[config.mk]
export PLATFORM = asap7
export DESIGN_NAME = fpu_d_div_seq
export DESIGN_NICKNAME = d
export VERILOG_FILES = /design/src/rtl/fpu_d_pkg.sv /design/src/rtl/fpu_d_round.sv /design/src/rtl/fpu_d_div_seq.sv
export SDC_FILE = /design/constraint.sdc
export NUM_CORES = 1
export LEC_CHECK = 0
export BUFFER_PORTS_ARGS = -buffer_cell BUFx4_ASAP7_75t_R
export CAP_MARGIN = 30
export CORE_MARGIN = 1
export CORE_UTILIZATION = 40
export CORNER = BC
export DETAILED_ROUTE_END_ITERATION = 6
export RECOVER_POWER = 100
export REMOVE_ABC_BUFFERS = 1
export SLEW_MARGIN = 20
export SYNTH_ARGS = -nofsm -noshare
export SYNTH_HDL_FRONTEND = slang
export SYNTH_SLANG_ARGS = --single-unit
[constraint.sdc]
# times in ps, capacitances in fF
create_clock -name clk -period 1165 [get_ports clk]
set_input_delay 0 -clock clk [delete_from_list [all_inputs] [get_ports clk]]
set_output_delay 0 -clock clk [all_outputs]
set_load 10 [all_outputs]
[src/rtl/fpu_d_pkg.sv]
`default_nettype none
// ============================================================================
// Module      : fpu_d_pkg
// Description : Shared types and constants for the sequential binary64
//               divider: FSM state encoding, rounding-mode codes, fflags
//               bit positions and the special result encodings.
// Revision    : 1.0 - initial release
// ============================================================================
package fpu_d_pkg;

  typedef enum logic [2:0] {
    ST_IDLE   = 3'd0,
    ST_UNPACK = 3'd1,
    ST_DIVIDE = 3'd2,
    ST_ROUND  = 3'd3,
    ST_DONE   = 3'd4
  } state_e;

  localparam logic [2:0] RM_RNE = 3'b000;
  localparam logic [2:0] RM_RTZ = 3'b001;
  localparam logic [2:0] RM_RDN = 3'b010;
  localparam logic [2:0] RM_RUP = 3'b011;
  localparam logic [2:0] RM_RMM = 3'b100;

  localparam int FLAG_NV = 4;
  localparam int FLAG_DZ = 3;
  localparam int FLAG_OF = 2;
  localparam int FLAG_UF = 1;
  localparam int FLAG_NX = 0;

  localparam logic [63:0] CANON_NAN  = 64'h7FF8_0000_0000_0000;
  localparam logic [63:0] MAX_FINITE = 64'h7FEF_FFFF_FFFF_FFFF;

endpackage
`default_nettype wire

[src/rtl/fpu_d_round.sv]
`default_nettype none
// ============================================================================
// Module      : fpu_d_round
// Description : Combinational rounding of a normalised quotient plus
//               overflow / underflow result selection and flag generation.
// Revision    : 1.0 - initial release
// ============================================================================
module fpu_d_round
  import fpu_d_pkg::*;
(
  input  logic               sign_i,
  input  logic signed [12:0] exp_i,
  input  logic [52:0]        mant_i,
  input  logic               guard_i,
  input  logic               round_i,
  input  logic               sticky_i,
  input  logic [2:0]         rm_i,
  output logic [63:0]        result_o,
  output logic [4:0]         fflags_o
);

  logic               w_inexact;
  logic               w_inc;
  logic               w_to_inf;
  logic [53:0]        w_mant_r;
  logic               w_carry;
  logic signed [12:0] w_exp_r;
  logic [51:0]        w_frac;

  // Increment decision, rounded mantissa/exponent and final result selection
  always_comb begin
    w_inexact = guard_i | round_i | sticky_i;
    // Unlisted rm codes fall into the default arm and behave as RNE.
    case (rm_i)
      RM_RTZ:  w_inc = 1'b0;
      RM_RDN:  w_inc = sign_i & w_inexact;
      RM_RUP:  w_inc = ~sign_i & w_inexact;
      RM_RMM:  w_inc = guard_i;
      default: w_inc = guard_i & (round_i | sticky_i | mant_i[0]);
    endcase
    case (rm_i)
      RM_RTZ:  w_to_inf = 1'b0;
      RM_RDN:  w_to_inf = sign_i;
      RM_RUP:  w_to_inf = ~sign_i;
      default: w_to_inf = 1'b1;
    endcase

    w_mant_r = {1'b0, mant_i} + {53'd0, w_inc};
    w_carry  = w_mant_r[53];
    // A carry out means the mantissa rolled over to exactly 2.0.
    w_frac   = w_carry ? 52'd0 : w_mant_r[51:0];
    w_exp_r  = exp_i + $signed({12'd0, w_carry});

    fflags_o = 5'd0;
    if (w_exp_r >= 13'sd2047) begin
      fflags_o[FLAG_OF] = 1'b1;
      fflags_o[FLAG_NX] = 1'b1;
      result_o = w_to_inf ? {sign_i, 11'h7FF, 52'd0} : {sign_i, MAX_FINITE[62:0]};
    end else if (w_exp_r <= 13'sd0) begin
      fflags_o[FLAG_UF] = 1'b1;
      fflags_o[FLAG_NX] = 1'b1;
      result_o = {sign_i, 63'd0};
    end else begin
      fflags_o[FLAG_NX] = w_inexact;
      result_o = {sign_i, w_exp_r[10:0], w_frac};
    end
  end

endmodule
`default_nettype wire

[src/rtl/fpu_d_div_seq.sv]
`default_nettype none
// ============================================================================
// Module      : fpu_d_div_seq
// Description : Sequential IEEE-754 binary64 divider, one restoring-division
//               quotient bit per cycle, with valid/ready handshakes.
// Revision    : 1.0 - initial release
// ============================================================================
module fpu_d_div_seq
  import fpu_d_pkg::*;
#(
  parameter int ITER_BITS = 56
) (
  input  logic        clk,
  input  logic        rst_n,
  input  logic        in_valid,
  output logic        in_ready,
  input  logic [63:0] rs1,
  input  logic [63:0] rs2,
  input  logic [2:0]  rm,
  output logic        out_valid,
  input  logic        out_ready,
  output logic [63:0] result,
  output logic [4:0]  fflags
);

  localparam int CW = $clog2(ITER_BITS + 1);
  localparam logic [CW-1:0] LAST_ITER = CW'(ITER_BITS - 1);

  state_e                state_q, state_d;
  logic [63:0]           a_q, a_d, b_q, b_d;
  logic [2:0]            rm_q, rm_d;
  logic                  sign_q, sign_d;
  logic signed [12:0]    exp_q, exp_d;
  logic [53:0]           rem_q, rem_d;
  logic [52:0]           div_q, div_d;
  logic [ITER_BITS-1:0]  quo_q, quo_d;
  logic [CW-1:0]         cnt_q, cnt_d;
  logic [63:0]           result_q, result_d;
  logic [4:0]            fflags_q, fflags_d;

  logic                  w_zero1, w_zero2, w_inf1, w_inf2, w_nan1, w_nan2, w_snan;
  logic                  w_sign, w_special;
  logic [63:0]           w_sp_res;
  logic [4:0]            w_sp_flg;
  logic signed [12:0]    w_exp;
  logic                  w_ge;
  logic [53:0]           w_rem_sel;
  logic [ITER_BITS-1:0]  w_norm;
  logic signed [12:0]    w_exp_n;
  logic                  w_sticky;
  logic [63:0]           w_rnd_res;
  logic [4:0]            w_rnd_flg;

  // Operand classification and special-case result (subnormals read as zero)
  always_comb begin
    w_zero1 = (a_q[62:52] == 11'd0);
    w_zero2 = (b_q[62:52] == 11'd0);
    w_inf1  = (&a_q[62:52]) & (a_q[51:0] == 52'd0);
    w_inf2  = (&b_q[62:52]) & (b_q[51:0] == 52'd0);
    w_nan1  = (&a_q[62:52]) & (|a_q[51:0]);
    w_nan2  = (&b_q[62:52]) & (|b_q[51:0]);
    w_snan  = (w_nan1 & ~a_q[51]) | (w_nan2 & ~b_q[51]);
    w_sign  = a_q[63] ^ b_q[63];
    w_exp   = $signed({2'b00, a_q[62:52]}) - $signed({2'b00, b_q[62:52]}) + 13'sd1023;

    w_special = 1'b1;
    w_sp_res  = 64'd0;
    w_sp_flg  = 5'd0;
    if (w_nan1 | w_nan2) begin
      w_sp_res         = CANON_NAN;
      w_sp_flg[FLAG_NV] = w_snan;
    end else if ((w_inf1 & w_inf2) | (w_zero1 & w_zero2)) begin
      w_sp_res         = CANON_NAN;
      w_sp_flg[FLAG_NV] = 1'b1;
    end else if (w_inf1) begin
      w_sp_res = {w_sign, 11'h7FF, 52'd0};
    end else if (w_inf2 | w_zero1) begin
      w_sp_res = {w_sign, 63'd0};
    end else if (w_zero2) begin
      w_sp_res         = {w_sign, 11'h7FF, 52'd0};
      w_sp_flg[FLAG_DZ] = 1'b1;
    end else begin
      w_special = 1'b0;
    end
  end

  // Restoring step and post-division normalisation
  always_comb begin
    w_ge      = (rem_q >= {1'b0, div_q});
    w_rem_sel = w_ge ? (rem_q - {1'b0, div_q}) : rem_q;
    // Quotient lies in (0.5, 2): a clear MSB needs a one-bit left shift.
    w_norm    = quo_q[ITER_BITS-1] ? quo_q : (quo_q << 1);
    w_exp_n   = quo_q[ITER_BITS-1] ? exp_q : (exp_q - 13'sd1);
    // Bits below the round position plus any nonzero remainder form sticky.
    w_sticky  = (|rem_q) | (|(w_norm << 55));
  end

  fpu_d_round u_round (
    .sign_i   (sign_q),
    .exp_i    (w_exp_n),
    .mant_i   (w_norm[ITER_BITS-1 -: 53]),
    .guard_i  (w_norm[ITER_BITS-54]),
    .round_i  (w_norm[ITER_BITS-55]),
    .sticky_i (w_sticky),
    .rm_i     (rm_q),
    .result_o (w_rnd_res),
    .fflags_o (w_rnd_flg)
  );

  // Next-state, datapath update and handshake outputs
  always_comb begin
    state_d   = state_q;
    a_d       = a_q;
    b_d       = b_q;
    rm_d      = rm_q;
    sign_d    = sign_q;
    exp_d     = exp_q;
    rem_d     = rem_q;
    div_d     = div_q;
    quo_d     = quo_q;
    cnt_d     = cnt_q;
    result_d  = result_q;
    fflags_d  = fflags_q;
    in_ready  = 1'b0;
    out_valid = 1'b0;
    case (state_q)
      ST_IDLE: begin
        in_ready = 1'b1;
        if (in_valid) begin
          a_d     = rs1;
          b_d     = rs2;
          rm_d    = rm;
          state_d = ST_UNPACK;
        end
      end
      ST_UNPACK: begin
        sign_d = w_sign;
        if (w_special) begin
          result_d = w_sp_res;
          fflags_d = w_sp_flg;
          state_d  = ST_DONE;
        end else begin
          rem_d   = {2'b01, a_q[51:0]};
          div_d   = {1'b1, b_q[51:0]};
          quo_d   = '0;
          cnt_d   = '0;
          exp_d   = w_exp;
          state_d = ST_DIVIDE;
        end
      end
      ST_DIVIDE: begin
        quo_d = {quo_q[ITER_BITS-2:0], w_ge};
        rem_d = {w_rem_sel[52:0], 1'b0};
        cnt_d = cnt_q + CW'(1);
        if (cnt_q == LAST_ITER) state_d = ST_ROUND;
      end
      ST_ROUND: begin
        result_d = w_rnd_res;
        fflags_d = w_rnd_flg;
        state_d  = ST_DONE;
      end
      ST_DONE: begin
        out_valid = 1'b1;
        if (out_ready) state_d = ST_IDLE;
      end
      default: state_d = ST_IDLE;
    endcase
  end

  // State and datapath registers, cleared asynchronously
  always_ff @(posedge clk or negedge rst_n) begin
    if (!rst_n) begin
      state_q  <= ST_IDLE;
      a_q      <= '0;
      b_q      <= '0;
      rm_q     <= '0;
      sign_q   <= 1'b0;
      exp_q    <= '0;
      rem_q    <= '0;
      div_q    <= '0;
      quo_q    <= '0;
      cnt_q    <= '0;
      result_q <= '0;
      fflags_q <= '0;
    end else begin
      state_q  <= state_d;
      a_q      <= a_d;
      b_q      <= b_d;
      rm_q     <= rm_d;
      sign_q   <= sign_d;
      exp_q    <= exp_d;
      rem_q    <= rem_d;
      div_q    <= div_d;
      quo_q    <= quo_d;
      cnt_q    <= cnt_d;
      result_q <= result_d;
      fflags_q <= fflags_d;
    end
  end

  assign result = result_q;
  assign fflags = fflags_q;

endmodule
`default_nettype wire
Word-level counts from Yosys, hierarchy flattened. Index checks and enable logic that the tools add are counted.

Bits in registers: 386. Input bits: 135. Output and inout port bits: 71. Logic and storage cells: 125.

Add/sub/neg operators: 7. Magnitude comparators: 3. Equality and inequality tests: 14. Multiplexer cells: 47. Bitwise gates (word level): 25. Reductions and logical operators: 17.

Operators by type and width (count): 64-bit two-way mux (6); 64-bit case mux with 2 select lines (1); 63-bit two-way mux (2); 56-bit two-way mux (2); 56-bit case mux with 2 select lines (1); 54-bit case mux with 2 select lines (1); 53-bit two-way mux (2); 52-bit zero test (2); 52-bit OR reduction (2); 53-bit by 1-bit adder with 54-bit output (1); 54-bit by 53-bit >= comparator with 1-bit output (1); 54-bit two-way mux (1); 54-bit OR reduction (1); 53-bit subtractor (1); 52-bit two-way mux (1); 11-bit zero test (2); 11-bit AND reduction (2); 1-bit two-way mux (18); 3-bit case mux with 5 select lines (1); 12-bit by 11-bit adder with 13-bit output, second input constant (1); 13-bit by 2-bit adder with 13-bit output (1); 13-bit by 12-bit >= comparator with 1-bit output, second input constant (1); 13-bit by 1-bit less-or-equal comparator with 1-bit output, second input constant (1); 13-bit two-way mux (1); other kinds (23) (60).

Logic depth before layout (Yosys ltp). Gate-level depths: netlist of the first run.

Word-level depth: 12. Mapped depth: 18. Mapped depth without buffers: 18.

By module. Synthesis of the first run repeated with hierarchy kept, for this count alone.

Cell total of the unflattened synthesis: 2901. Area, all modules: 392.771 um^2.

By module, submodules not included: fpu_d_div_seq (instances 1, cells each 2501, area an instance 350.255 um^2, seq. area each 146.325 um^2); fpu_d_round (instances 1, cells each 400, area an instance 42.515 um^2, seq. area each 0.000 um^2).

Worst setup path before layout of the first run. No wires, ideal clock.

Path kind: flip-flop to flip-flop. Start: reg quo_q[55]. End: reg result_q[53] (netlist: result[53]). Data arrival time: 389.1 ps. Path slack: 761.1 ps. Cell stages (with the launch flop): 17. Path through: DFFASRHQNx1 BUFx6f AOI211x1 OA211x2 AND4x1 AND4x1 NAND3x1 OR3x2 OA211x2 AO21x2 XNOR2x1 AND5x1 OAI21x1 OA211x2 BUFx3 OAI21x1 OA21x2.

Cells in the longest elaborated chain, start to end: 12. Elaborated cells on any way between the ends: 18.

Ends and longest elaborated chain: from (decl) (RTL line fpu_d_div_seq.sv:36) `logic [ITER_BITS-1:0] quo_q, quo_d;`; from (signal assigned) (RTL line fpu_d_div_seq.sv:194) `quo_q <= quo_d;`; 56-bit two-way mux (RTL line fpu_d_div_seq.sv:92) `w_norm = quo_q[ITER_BITS-1] ? quo_q : (quo_q << 1);`; 1-bit OR (RTL line fpu_d_div_seq.sv:95) `w_sticky = (|rem_q) | (|(w_norm << 55));`; 1-bit OR (2 in a row) (RTL line fpu_d_round.sv:39) `default: w_inc = guard_i & (round_i | sticky_i | mant_i[0]);`; 1-bit AND (RTL line fpu_d_round.sv:39); 1-bit case mux with 4 select lines (RTL line fpu_d_round.sv:34) `case (rm_i)`; 53-bit by 1-bit adder with 54-bit output (RTL line fpu_d_round.sv:48) `w_mant_r = {1'b0, mant_i} + {53'd0, w_inc};`; 13-bit by 2-bit adder with 13-bit output (*) (RTL line fpu_d_round.sv:52) `w_exp_r = exp_i + $signed({12'd0, w_carry});`; 13-bit by 1-bit less-or-equal comparator with 1-bit output (RTL line fpu_d_round.sv:59) `end else if (w_exp_r <= 13'sd0) begin`; 63-bit two-way mux (RTL line fpu_d_round.sv:59); 63-bit two-way mux (*) (RTL line fpu_d_round.sv:55) `if (w_exp_r >= 13'sd2047) begin`; 64-bit case mux with 2 select lines (*) (RTL line fpu_d_div_seq.sv:126) `case (state_q)`; to (signal assigned) (RTL line fpu_d_div_seq.sv:196) `result_q <= result_d;`; to (decl) (RTL line fpu_d_div_seq.sv:38) `logic [63:0] result_q, result_d;`.

Mark *: on every way between the ends. The rest lies on a longest branch, timed or not. A chain may end at the register's enable or synchronous reset.

Final worst setup path of the first run.
Start: reg a_q[52]. End: reg rem_q[29].

Cells in the longest elaborated chain, start to end: 8. Elaborated cells on any way between the ends: 15.

Ends and longest elaborated chain: from (decl) (RTL line fpu_d_div_seq.sv:30) `logic [63:0] a_q, a_d, b_q, b_d;`; from (signal assigned) (RTL line fpu_d_div_seq.sv:174) `a_q <= '0;`; from (signal assigned) (RTL line fpu_d_div_seq.sv:187) `a_q <= a_d;`; 11-bit zero test or 11-bit AND reduction (tied branches) (RTL line fpu_d_div_seq.sv:56, fpu_d_div_seq.sv:58, fpu_d_div_seq.sv:60); 1-bit OR or 1-bit AND (tied branches) (RTL line fpu_d_div_seq.sv:77, fpu_d_div_seq.sv:58); 1-bit two-way mux or 1-bit AND (tied branches) (RTL line fpu_d_div_seq.sv:77, fpu_d_div_seq.sv:72); 1-bit two-way mux or 1-bit OR (tied branches) (RTL line fpu_d_div_seq.sv:75, fpu_d_div_seq.sv:72); 1-bit two-way mux (RTL line fpu_d_div_seq.sv:72) `end else if ((w_inf1 & w_inf2) | (w_zero1 & w_zero2)) begin`; 1-bit two-way mux (*) (RTL line fpu_d_div_seq.sv:69) `if (w_nan1 | w_nan2) begin`; 2-bit inequality test (no line) (*); 2-bit AND reduction (no line) (*); to (signal assigned) (RTL line fpu_d_div_seq.sv:192) `rem_q <= rem_d;`; to (decl) (RTL line fpu_d_div_seq.sv:34) `logic [53:0] rem_q, rem_d;`.

Marks and branches as above.

==> results.md, run 1 <==
- Worst slew pin tran: 475 ps
- Max FO, Critical Path: 124
- Register clock-pin slew on the reported worst setup and hold paths: 16 ps
- Commonest non-fill, non-tap cell in the layout: BUFx2
- Unique masters post-synth: 49
- Worst path slowest cell: BUFx2
- Clock sinks: 386
- # port buffers: 205
- Max rail drop VDD: 2.71 mV
- Outcome: complete, but fails checks
- DR top layer: M5
- Area grow syn2layout: 26.7%
- First-pass GRT wire length: 14,000 um
- Placeable Area: 903 um^2
- Pre-antenna DRT Iters: 4
- Die H: 32.2 um
- Sum Neg Setup Slack: 0 ps
- CTS Root Cell: BUFx8
- Avg Cell Area, Syn: 0.139 um^2
- Gr usage total: 10.2%
- Max-cap viol count: 5
- Dpl cell area: 401 um^2
- Failing checks: capacitance limit, slew limit
- Die area: 0.00104 mm^2
- CP arrival: 714 ps
- Number of synthesized register bits: 386
- # diodes: 0
- Fillcell total: 4,483
- Fin crit share: 55.7%
- WL M3: 4770 um
- Setup crit end kind: flop
- RSZ-0062 raised after global routing: false
- CTS tree: built
- Antenna Violating Nets Remaining: 0
- Initial Util: 40.4%
- Seq pwr share: 26.2%
- Worst rel slew slack: -48.4%
- Final hold violation count: 0
- Slew Limit Fails: 510
- Final setup fails: 0
- Share of cells above drive strength 1: 42.2%
- Cells after Synth: 2,617
- Delay-heaviest family, CP: buffers and inverters
- Proportion of power drawn by combinational gates: 64.3%
- Setup crit start kind: flop
- Pint: 2.40 mW
- Crit path largest cell delay: 156 ps
- Area share of the largest cell type after synthesis: 40.1%
- Clock Latency Late Sink: 75 ps
- Clk buf depth: 3
- Synth Cell Area: 364 um^2
- Gr ovfl total: 0
- Hold crit path type: primary input to flop
- Net switching power: 1.66 mW
- Pleak: 251 nW
- # rows: 111
- Top Ports: 206
- WL M4: 649 um
- CTS Buf Count: 23
- Final wirelength: 9110 um
- Post-detail-place hpwl: 6080 um
- Power share of the clock group: 9.6%
- Max Freq: 1540 MHz
- Sequential fraction of the synthesis area: 40.1%
- Max H-tree Level: 1
- Crit path buffers/inverters: 2
- Crit-path cells: OR4x1 -> OR5x1 -> NOR2x1 -> NOR2x1 -> AND4x2 -> BUFx2 -> BUFx2 -> OA211x2 -> AO21x1
- Sw Ratio: 40.9%
- Power Density: 8800 mW/mm^2
- Wirelength per Cell: 2.20 um
- Via count: 29,249
- Area contributors post-synth: DFFASRHQNx1 (40%), XNOR2x2 (7.1%), AO21x1 (6.9%), NAND2x1 (4.2%), NOR2x1 (4.2%)
- Synth area leader: DFFASRHQNx1
- Final nets: 3,986
- Die W: 32.2 um
- Min Tclk post-route: 649 ps
- Required time of the critical path: 1230 ps
- Wire length on M2: 3480 um
- DRC: 0
- DRT iter0 DRCs: 688
- Design area: 462 um^2
- Vias in the first global route: 26,671
- Setup Crit Path Kind: flop to flop
- Most frequent cells in the layout: BUFx2 (844), DFFASRHQNx1 (386), TIEHIx1 (386)
- Clock skew: 10.2 ps
- RePlAce Congestion: 0.570
- DR vias/cell: 7.06
- Synthesis warning total: 1
- Largest net degree at the start of global routing: 125
## flip-flops by register name, summed over array words and instances (netlist names)
signal,flops
exp_q,13
div_q,53
sign_q,1
result,64
rem_q,54
b_q,64
cnt_q,6
rm_q,3
fflags,5
a_q,64
state_q,3
quo_q,56
## path summary, 6_finish.rpt
kind / end / slack, ps / startpoint / cells after the start
setup / recovery: rem_q[29] / 516 / a_q[52] / 9
hold / removal: a_q[4] / 5 / rs1[4] / 7
setup reg to reg: rem_q[29] / 516 / a_q[52] / 9
hold reg to reg: quo_q[3] / 36 / quo_q[2] / 1
max in group asynchronous: b_q[24] / 641 / rst_n / 12
min in group asynchronous: result[42] / 25 / rst_n / 7
## final cells by class
class                           count  area (um^2)  share of cell area (%)
Tap cell                          278         8.11                    1.76
Timing Repair Buffer              978         75.2                    16.3
Sequential cell                   386          146                    31.7
Tie cell                          386         16.9                    3.66
Inverter                          243         10.6                    2.30
Multi-Input combinational cell   1828          195                    42.3
Clock buffer                       29         7.90                    1.71
Clock inverter                     12         1.34                   0.290
## per-stage QoR
| stage | cells | setup slack, ps | power [mW] | hold WS (ps) | utilization, % |
|---|---|---|---|---|---|
| floorplan | 2843 | 160 | 3.30 | -16.9 | - |
| global placement | 3340 | 629 | 3.49 | 9.69 | 44.3 |
| detailed placement | 3343 | 628 | 3.51 | 10.4 | 44.4 |
| CTS | 4062 | 619 | 4.05 | -23.2 | 50.9 |
| finish | 4140 | 516 | 4.06 | 5.05 | 51.1 |
| global route | 4140 | 507 | 4.20 | 1.68 | 51.1 |
## power groups by stage
stage                     Clock [mW]  Sequential [mW]  Combinational (mW)
after floorplan                    0             1.02                2.28
after global placement             0             1.07                2.42
after detailed placement           0             1.07                2.44
after CTS                      0.394             1.06                2.59
after global routing           0.408             1.08                2.71
final                          0.390             1.06                2.61
## repair_timing
action                                 4_1_cts  5_1_grt
setup buffers                                0        0
hold buffers                               678       77
endpoints found under the hold margin      226       40
## tightest hold or removal path, delay by kind of cell
kind	cells	cell delay, ps
buffers and inverters	6	76
AO/OA/AOI/OAI	1	14
## metal layers
layer  vias to the layer above  global-route usage [%]
M7                           -                       0
M5                           0                    1.43
M4                         184                    1.57
M6                           0                       0
M3                        1462                    22.6
M1                       11037                       -
M2                       16566                    24.0
## Yosys cell counts, drive strengths merged
cell,n
OR4,10
AND5,29
AND3,119
INV,243
OA21,111
OA222,1
XOR2,29
AO22,5
AO221,61
OR3,105
AOI21,56
XNOR2,164
NOR2,176
OR5,5
TIEHI,1
AO222,1
NAND3,7
AOI22,18
AO32,6
AO21,289
AND4,55
OAI22,2
OA31,2
AO211,3
AOI211,13
OAI21,81
FA,5
OA211,79
AOI221,4
DFFASRHQN,386
NOR3,2
MAJ,44
NAND2,175
AND2,145
BUF,159
OR2,24
OA22,1
AO31,1
## kinds of logic after synthesis
kind of cell	synth area share [%]
buf+inv	6.18
flops	40.1
compound gates	21.9
simple gates	21.4
xor+xnor	8.50
other cells	0.0120
fa+ha+maj	1.86
No activity file was read; power rests on OpenSTA's default activity.
==> run 2, diff against run 1 <==
- ABC_AREA: unset -> 1
- clock period: 1165 -> 570 ps (I/O delays scaled with it)
==> run 2 against run 1 <==
The run ends with capacitance limit, slew limit, setup timing unresolved. Sequential power rose by 90%. Routed wire length rose by 0.38%. Clock-buffer cell count fell by 3. Sequential cell count did not move. Global-route usage fell by 0.13 points. Die area rose by 2.0%. Sequential share of layout area fell by 0.75 points. Cell count rose by 4.7%. Synthesized area rose by 2.1%. Worst setup slack got worse by 530 ps. Maximum frequency rose by 10%. Largest cell class unchanged. Largest power group unchanged.
==> results.md, run 2 <==
- Outcome: complete, but fails checks
- Failing checks: capacitance limit, slew limit, setup timing
- Share of cells above drive strength 1: 38.4% (-3.9 points)
- Critical R2R Capture: result[47]
- Sum Neg Setup Slack: -306 ps (-306 ps)
- R2r setup slk: -18 ps (-534 ps)
- Crit-path cells: BUFx6f -> NAND2x1 -> OA21x2 -> AND3x1 -> AOI21x1 -> OAI21x1 -> NOR3x2 -> NAND3x2 -> NOR2x2 -> NAND3x1 -> XOR2x2 -> NAND2x1 -> OAI21x1 -> NOR2x2 -> BUFx6f -> AOI21x1 -> OAI21x1
- Synth Cell Area: 372 um^2 (+2.1%)
- CP arrival: 653 ps (-61 ps)
- # diodes: 0 (unchanged)
- Slew Limit Fails: 127 (-75%)
- Max H-tree Level: 1 (unchanged)
- Via count: 29,447 (+0.68%)
- Hold path depth: 7 (unchanged)
- Unique masters post-synth: 43 (-12%)
- DR vias/cell: 6.79 (-3.8%)
- CTS Root Cell: BUFx8
- Post-synthesis compound-gate area fraction: 23.4% (+1.5 points)
- Max FO, Critical Path: 91 (-27%)
- Hold Crit Endpoint: b_q[51]
- Setup crit end kind: flop
- Synthesis warning total: 1 (unchanged)
- Most frequent cells in the layout: BUFx2 (855), DFFASRHQNx1 (386), TIEHIx1 (386)
- Reg2reg start: quo_q[55]
- Initial Util: 40.4% (+0.060 points)
- Min Tclk post-route: 588 ps (-61.1 ps)
- Final setup margin: -17.6 ps (-534 ps)
- Worst slew pin tran: 376 ps (-99.4 ps)
- Reg2Reg Depth: 17 (+8)
- RePlAce Congestion: 0.591 (+3.7%)
- Clock sinks: 386 (unchanged)
- Setup crit start kind: flop
- Worst rel slew slack: -17.3% (+31 points)
- Fin crit share: 103% (+47 points)
- Commonest non-fill, non-tap cell in the layout: BUFx2
- Wire length on M2: 3430 um (-1.5%)
- Clock skew: 16.4 ps (+6.21 ps)
- Largest net degree at the start of global routing: 133 (+6.4%)
- CTS tree: built
- Wirelength per Cell: 2.11 um (-4.1%)
- CTS Buf Count: 23 (unchanged)
- Cells after Synth: 2,767 (+5.7%)
- Top Ports: 206 (unchanged)
- WL M4: 616 um (-5.1%)
- Synth area leader: DFFASRHQNx1
- Crit path largest cell delay: 52 ps (-104 ps)
- # rows: 112 (+0.90%)
- XOR/XNOR Fraction of Synth Area: 7.33% (-1.2 points)
- Adder-cell share of the synthesized area: 0.450% (-1.4 points)
- Area share of the largest cell type after synthesis: 39.3% (-0.84 points)
- Synth Flop Type: DFFASRHQNx1
- Fin Hold WS: 1.13 ps (-3.92 ps)
- Die W: 32.5 um (+1.0%)
- Max rail drop VDD: 4.67 mV (+72%)
- CP startpoint: quo_q[55]
- Most frequent cell after synthesis: DFFASRHQNx1
- Max Freq: 1700 MHz (+10%)
- Area contributors post-synth: DFFASRHQNx1 (39%), AO21x1 (8.2%), NAND2x1 (6.8%), NOR2x1 (5.7%), AND2x2 (4.4%)
- Area grow syn2layout: 27.1%
- Final core occ: 51.4% (+0.22 points)
- Clk buf depth: 3 (unchanged)
- Gr ovfl total: 0 (unchanged)
- First-pass GRT wire length: 14,200 um (+1.5%)
- Final setup fails: 36 (+36)
- Cell mode on critical path: OAI21x1
- RSZ-0062 raised after global routing: false
- Post-detail-place hpwl: 6130 um (+0.72%)
- Placeable Area: 921 um^2 (+2.0%)
- Beginning of the worst hold path: rs2[51]
- Fraction of registers with async set/reset: 100% (unchanged)
- Die area: 0.00106 mm^2 (+2.0%)
- Final wirelength: 9140 um (+0.38%)
- Largest family of logic cells by synthesized area: compound AO/OA/AOI/OAI gates
- Final nets: 4,178 (+4.8%)
- Clock Latency Late Sink: 83 ps (+8 ps)
- Final hold violation count: 0 (unchanged)
- Fillcell total: 4,685 (+4.5%)
- Synth cell count leaders: DFFASRHQNx1 (386), AO21x1 (349), INVx1 (305)
- Hold crit path type: primary input to flop
- Gr usage total: 10.1% (-0.13 points)
- Avg Cell Area, Syn: 0.135 um^2 (-3.4%)
- Pre-antenna DRT Iters: 4 (unchanged)
- Max-cap viol count: 2 (-3)
- Sequential fraction of the synthesis area: 39.3% (-0.84 points)
- WL M3: 4810 um (+0.90%)
- Register clock-pin slew on the reported worst setup and hold paths: 20 ps (+4 ps)
- Power Density: 17,500 mW/mm^2 (+99%)
- Setup Crit Path Kind: flop to flop
- Vias in the first global route: 27,593 (+3.5%)
- DRT iter0 DRCs: 744 (+8.1%)
- Pleak: 252 nW (+0.67%)
- Required time of the critical path: 636 ps (-595 ps)
- Number of synthesized register bits: 386 (unchanged)
- Post-synthesis simple-gate area fraction: 22.8% (+1.4 points)
- # port buffers: 205 (unchanged)
- Antenna Violating Nets Remaining: 0 (unchanged)
- Worst path slowest cell: DFFASRHQNx1
- Die H: 32.5 um (+1.0%)
- DRC: 0 (unchanged)
[run 2: changes by cell type after synthesis, sizes merged, moves of 56 or more]
cell / delta
OA211: -75
AOI21: +72
XOR2: +56
NAND2: +117
NOR2: +71
XNOR2: -79
AO21: +60
OR3: -95
INV: +63
[run 2: cell type report]
type | instances | area, um^2 | share of cell area [%]
clock inverter | 14 | 2.04 | 0.432
timing repair buffer | 1001 | 77.9 | 16.5
tap | 281 | 8.19 | 1.73
multi-input combinational | 1934 | 201 | 42.4
inverter | 306 | 13.4 | 2.84
tie | 386 | 16.9 | 3.57
clock buffer | 26 | 7.58 | 1.60
sequential | 386 | 146 | 30.9
[run 2: timing repair]
item | CTS | global route
hold buffers | 715 | 47
endpoints found under the setup margin | 0 | 0
setup buffers | 0 | 0
hold endpoints to repair | 265 | 37
[run 2: layer usage]
metal  global-route usage, %  part of all wire (%)
M2                      23.2                    38
M6                         0                     0
M5                      1.96                   3.1
M7                         0                     0
M3                      22.4                    53
M4                      1.34                   6.7
[run 2: worst max path at each step]
stage	end	slack [ps]
2_1_floorplan	rem_q[2]	-266
3_3_place_gp	result[46]	84
3_5_place_dp	result[47]	80
4_1_cts	result[47]	79
5_1_grt	result[45]	5
6_report	result[47]	-18
[run 2: cell families after synthesis]
group           Yosys count
simple gates            928
compound gates          826
buf+inv                 446
flops                   386
xor+xnor                170
fa+ha+maj                10
other cells               1
[run 2: through the flow]
step	setup slack [ps]	power (mW)	cells	cell area, um^2
after floorplan	-266	6.68	3012	377
after global placement	83.6	7.14	3527	410
after detailed placement	80.3	7.17	3528	411
after CTS	78.5	8.28	4283	472
after global routing	4.92	8.56	4334	473
final	-17.6	8.26	4334	473
[run 2: report_power, final]
part	switching (mW)	internal (mW)
combinational	2.85	2.61
sequential	0.453	1.55
clock	0.398	0.398
total	3.70	4.56
[run 2: critical path: cells and delay by family (launching register included)]
family / cells / cell delay [ps]
AO/OA/AOI/OAI: 6 / 114
XOR/XNOR: 1 / 30
buffers and inverters: 2 / 51
flip-flops: 1 / 52
AND/OR/NAND/NOR: 8 / 204
==> run 3, diff against run 2 <==
- HOLD_SLACK_MARGIN: unset -> 5.0
==> run 3 against run 2 <==
The run still ends with capacitance limit, slew limit, setup timing unresolved. Hold slack gained 5.0 ps. Clock skew shrank 1.2 ps. Clock-buffer cell count is the same. Combinational power is essentially flat. Via count grew 1.2%. Routed wire length grew 1.1%. Non-clock buffer count grew 50. Die area is the same. Total power grew 0.16%. Critical path depth is the same. Critical path type unchanged. Critical endpoint unchanged.
==> results.md, run 3 (synthesized netlist as in run 2, its figures left out) <==
- Outcome: complete, but fails checks
- Failing checks: capacitance limit, slew limit, setup timing
- CP startpoint: quo_q[55]
- Register area: 146 um^2 (unchanged)
- Final wirelength: 9240 um (+1.1%)
- RSZ-0062 raised after global routing: false
- Register clock-pin slew on the reported worst setup and hold paths: 21 ps (+2 ps)
- Top Ports: 206 (unchanged)
- DRT iter0 DRCs: 718 (-3.5%)
- Antenna Violating Nets Remaining: 0 (unchanged)
- Min Tclk post-route: 586 ps (-1.91 ps)
- Sum Neg Setup Slack: -212 ps (+94.1 ps)
- Critical R2R Capture: result[47]
- Setup crit start kind: flop
- Setup Buffers After CTS: 0 (unchanged)
- Die area: 0.00106 mm^2 (unchanged)
- Fin Hold WS: 6.11 ps (+4.98 ps)
- Fillcell total: 4,655 (-0.64%)
- Setup Crit Path Kind: flop to flop
- CTS Buf Count: 23 (unchanged)
- Gr usage total: 10.2% (+0.058 points)
- Hold_buf cts: 715 (unchanged)
- Final nets: 4,228 (+1.2%)
- CP Capture Point: result[47]
- # diodes: 0 (unchanged)
- DR vias/cell: 6.80 (about the same)
- Setup crit end kind: flop
- Final hold violation count: 0 (unchanged)
- Power Density: 17,400 mW/mm^2 (-0.60%)
- Power Total: 8.28 mW (+0.16%)
- Post-detail-place hpwl: 6130 um (unchanged)
- Placeable Area: 921 um^2 (unchanged)
- Max rail drop VDD: 5.04 mV (+8.0%)
- Max FO, Critical Path: 91 (unchanged)
- Largest net degree at the start of global routing: 133 (unchanged)
- Fin crit share: 103% (-0.34 points)
- Worst slew pin tran: 375 ps (-0.815 ps)
- Clock sinks: 386 (unchanged)
- Slew Limit Fails: 107 (-16%)
- Max Freq: 1710 MHz (+0.33%)
- CTS Root Cell: BUFx8
- Hold crit path type: primary input to flop
- Area grow syn2layout: 28.1%
- Die H: 32.5 um (unchanged)
- Commonest non-fill, non-tap cell in the layout: BUFx2
- CTS tree: built
- Worst rel slew slack: -17.1% (+0.25 points)
- R2r setup slk: -16 ps (+2 ps)
- RePlAce Congestion: 0.591 (unchanged)
- Clock Latency Late Sink: 82 ps (-2 ps)
- Max H-tree Level: 1 (unchanged)
- Vias in the first global route: 27,660 (+0.24%)
- Area of the multi-input gates: 201 um^2 (unchanged)
- Via count: 29,813 (+1.2%)
- Wirelength per Cell: 2.11 um (about the same)
- Reg2Reg Depth: 17 (unchanged)
- # rows: 112 (unchanged)
- Gr ovfl total: 0 (unchanged)
- DRC: 0 (unchanged)
- Initial Util: 40.4% (unchanged)
- First-pass GRT wire length: 14,300 um (+0.39%)
- Required time of the critical path: 636 ps (about the same)
- Pleak: 255 nW (+0.90%)
- Die W: 32.5 um (unchanged)
- Clock skew: 15.2 ps (-1.23 ps)
- Pre-antenna DRT Iters: 4 (unchanged)
- Most frequent cells in the layout: BUFx2 (905), DFFASRHQNx1 (386), TIEHIx1 (386)
- # port buffers: 205 (unchanged)
- Clk buf depth: 3 (unchanged)
- Share of cells above drive strength 1: 39.1% (+0.75 points)
- Final setup margin: -15.7 ps (+1.91 ps)
- Max-cap viol count: 2 (unchanged)
- Final setup fails: 26 (-28%)
- Reg2reg start: quo_q[55]
- CP arrival: 651 ps (-2 ps)
==> run 3: changes by cell type in the layout (fill, tap and decap cells not counted), sizes merged <==
cell,previous run,this run
BUF,1027,1077
==> run 3: layer usage <==
| metal | GRT usage, % | wire length, um | share of wire, % |
|---|---|---|---|
| M2 | 23.3 | 3440 | 37 |
| M3 | 22.5 | 4870 | 53 |
| M4 | 1.39 | 629 | 6.8 |
| M5 | 2.08 | 305 | 3.3 |
| M6 | 0 | 0 | 0 |
| M7 | 0 | 0 | 0 |
==> run 3: how the worst min path moves through the flow <==
stage            start       to  slack, ps  cells past startpoint
2_1_floorplan    rst_n   a_q[0]        -17                      0
3_3_place_gp   rs2[23]  b_q[23]         22                      2
3_5_place_dp   rs2[23]  b_q[23]         22                      2
4_1_cts        rs1[32]  a_q[32]        -24                      5
5_1_grt        rs1[49]  a_q[49]          6                      7
6_report       rs1[49]  a_q[49]          6                      7
==> run 3: metrics by stage <==
stage	cell area, um^2	util, %	cells	setup slack (ps)
2_1_floorplan	377	-	3012	-266
4_1_cts	472	51.3	4283	78.5
5_1_grt	477	51.8	4384	4.92
3_3_place_gp	410	44.5	3527	83.6
6_report	477	51.8	4384	-15.7
3_5_place_dp	411	44.6	3528	80.3
==> run 3: layout make-up <==
cell class / count / area share, %
timing repair buffer: 1051 / 17.1
multi-input combinational: 1934 / 42.1
clock buffer: 26 / 1.59
inverter: 306 / 2.82
sequential: 386 / 30.7
tie: 386 / 3.54
tap: 281 / 1.72
clock inverter: 14 / 0.428
==> run 3: power by group <==
| part | internal, mW | switching, mW |
|---|---|---|
| sequential | 1.55 | 0.454 |
| clock | 0.398 | 0.399 |
| combinational | 2.62 | 2.86 |
==> run 3: critical path, cell delays in order, from the launching register on <==
cell and delay [ps]:
DFFASRHQNx1 53, BUFx6f 27, NAND2x1 41, OA21x2 24, AND3x1 21, AOI21x1 13, OAI21x1 25, NOR3x2 29
NAND3x2 34, NOR2x2 21, NAND3x1 23, XOR2x2 30, NAND2x1 8, OAI21x1 20, NOR2x2 25, BUFx6f 25
AOI21x1 22, OAI21x1 9
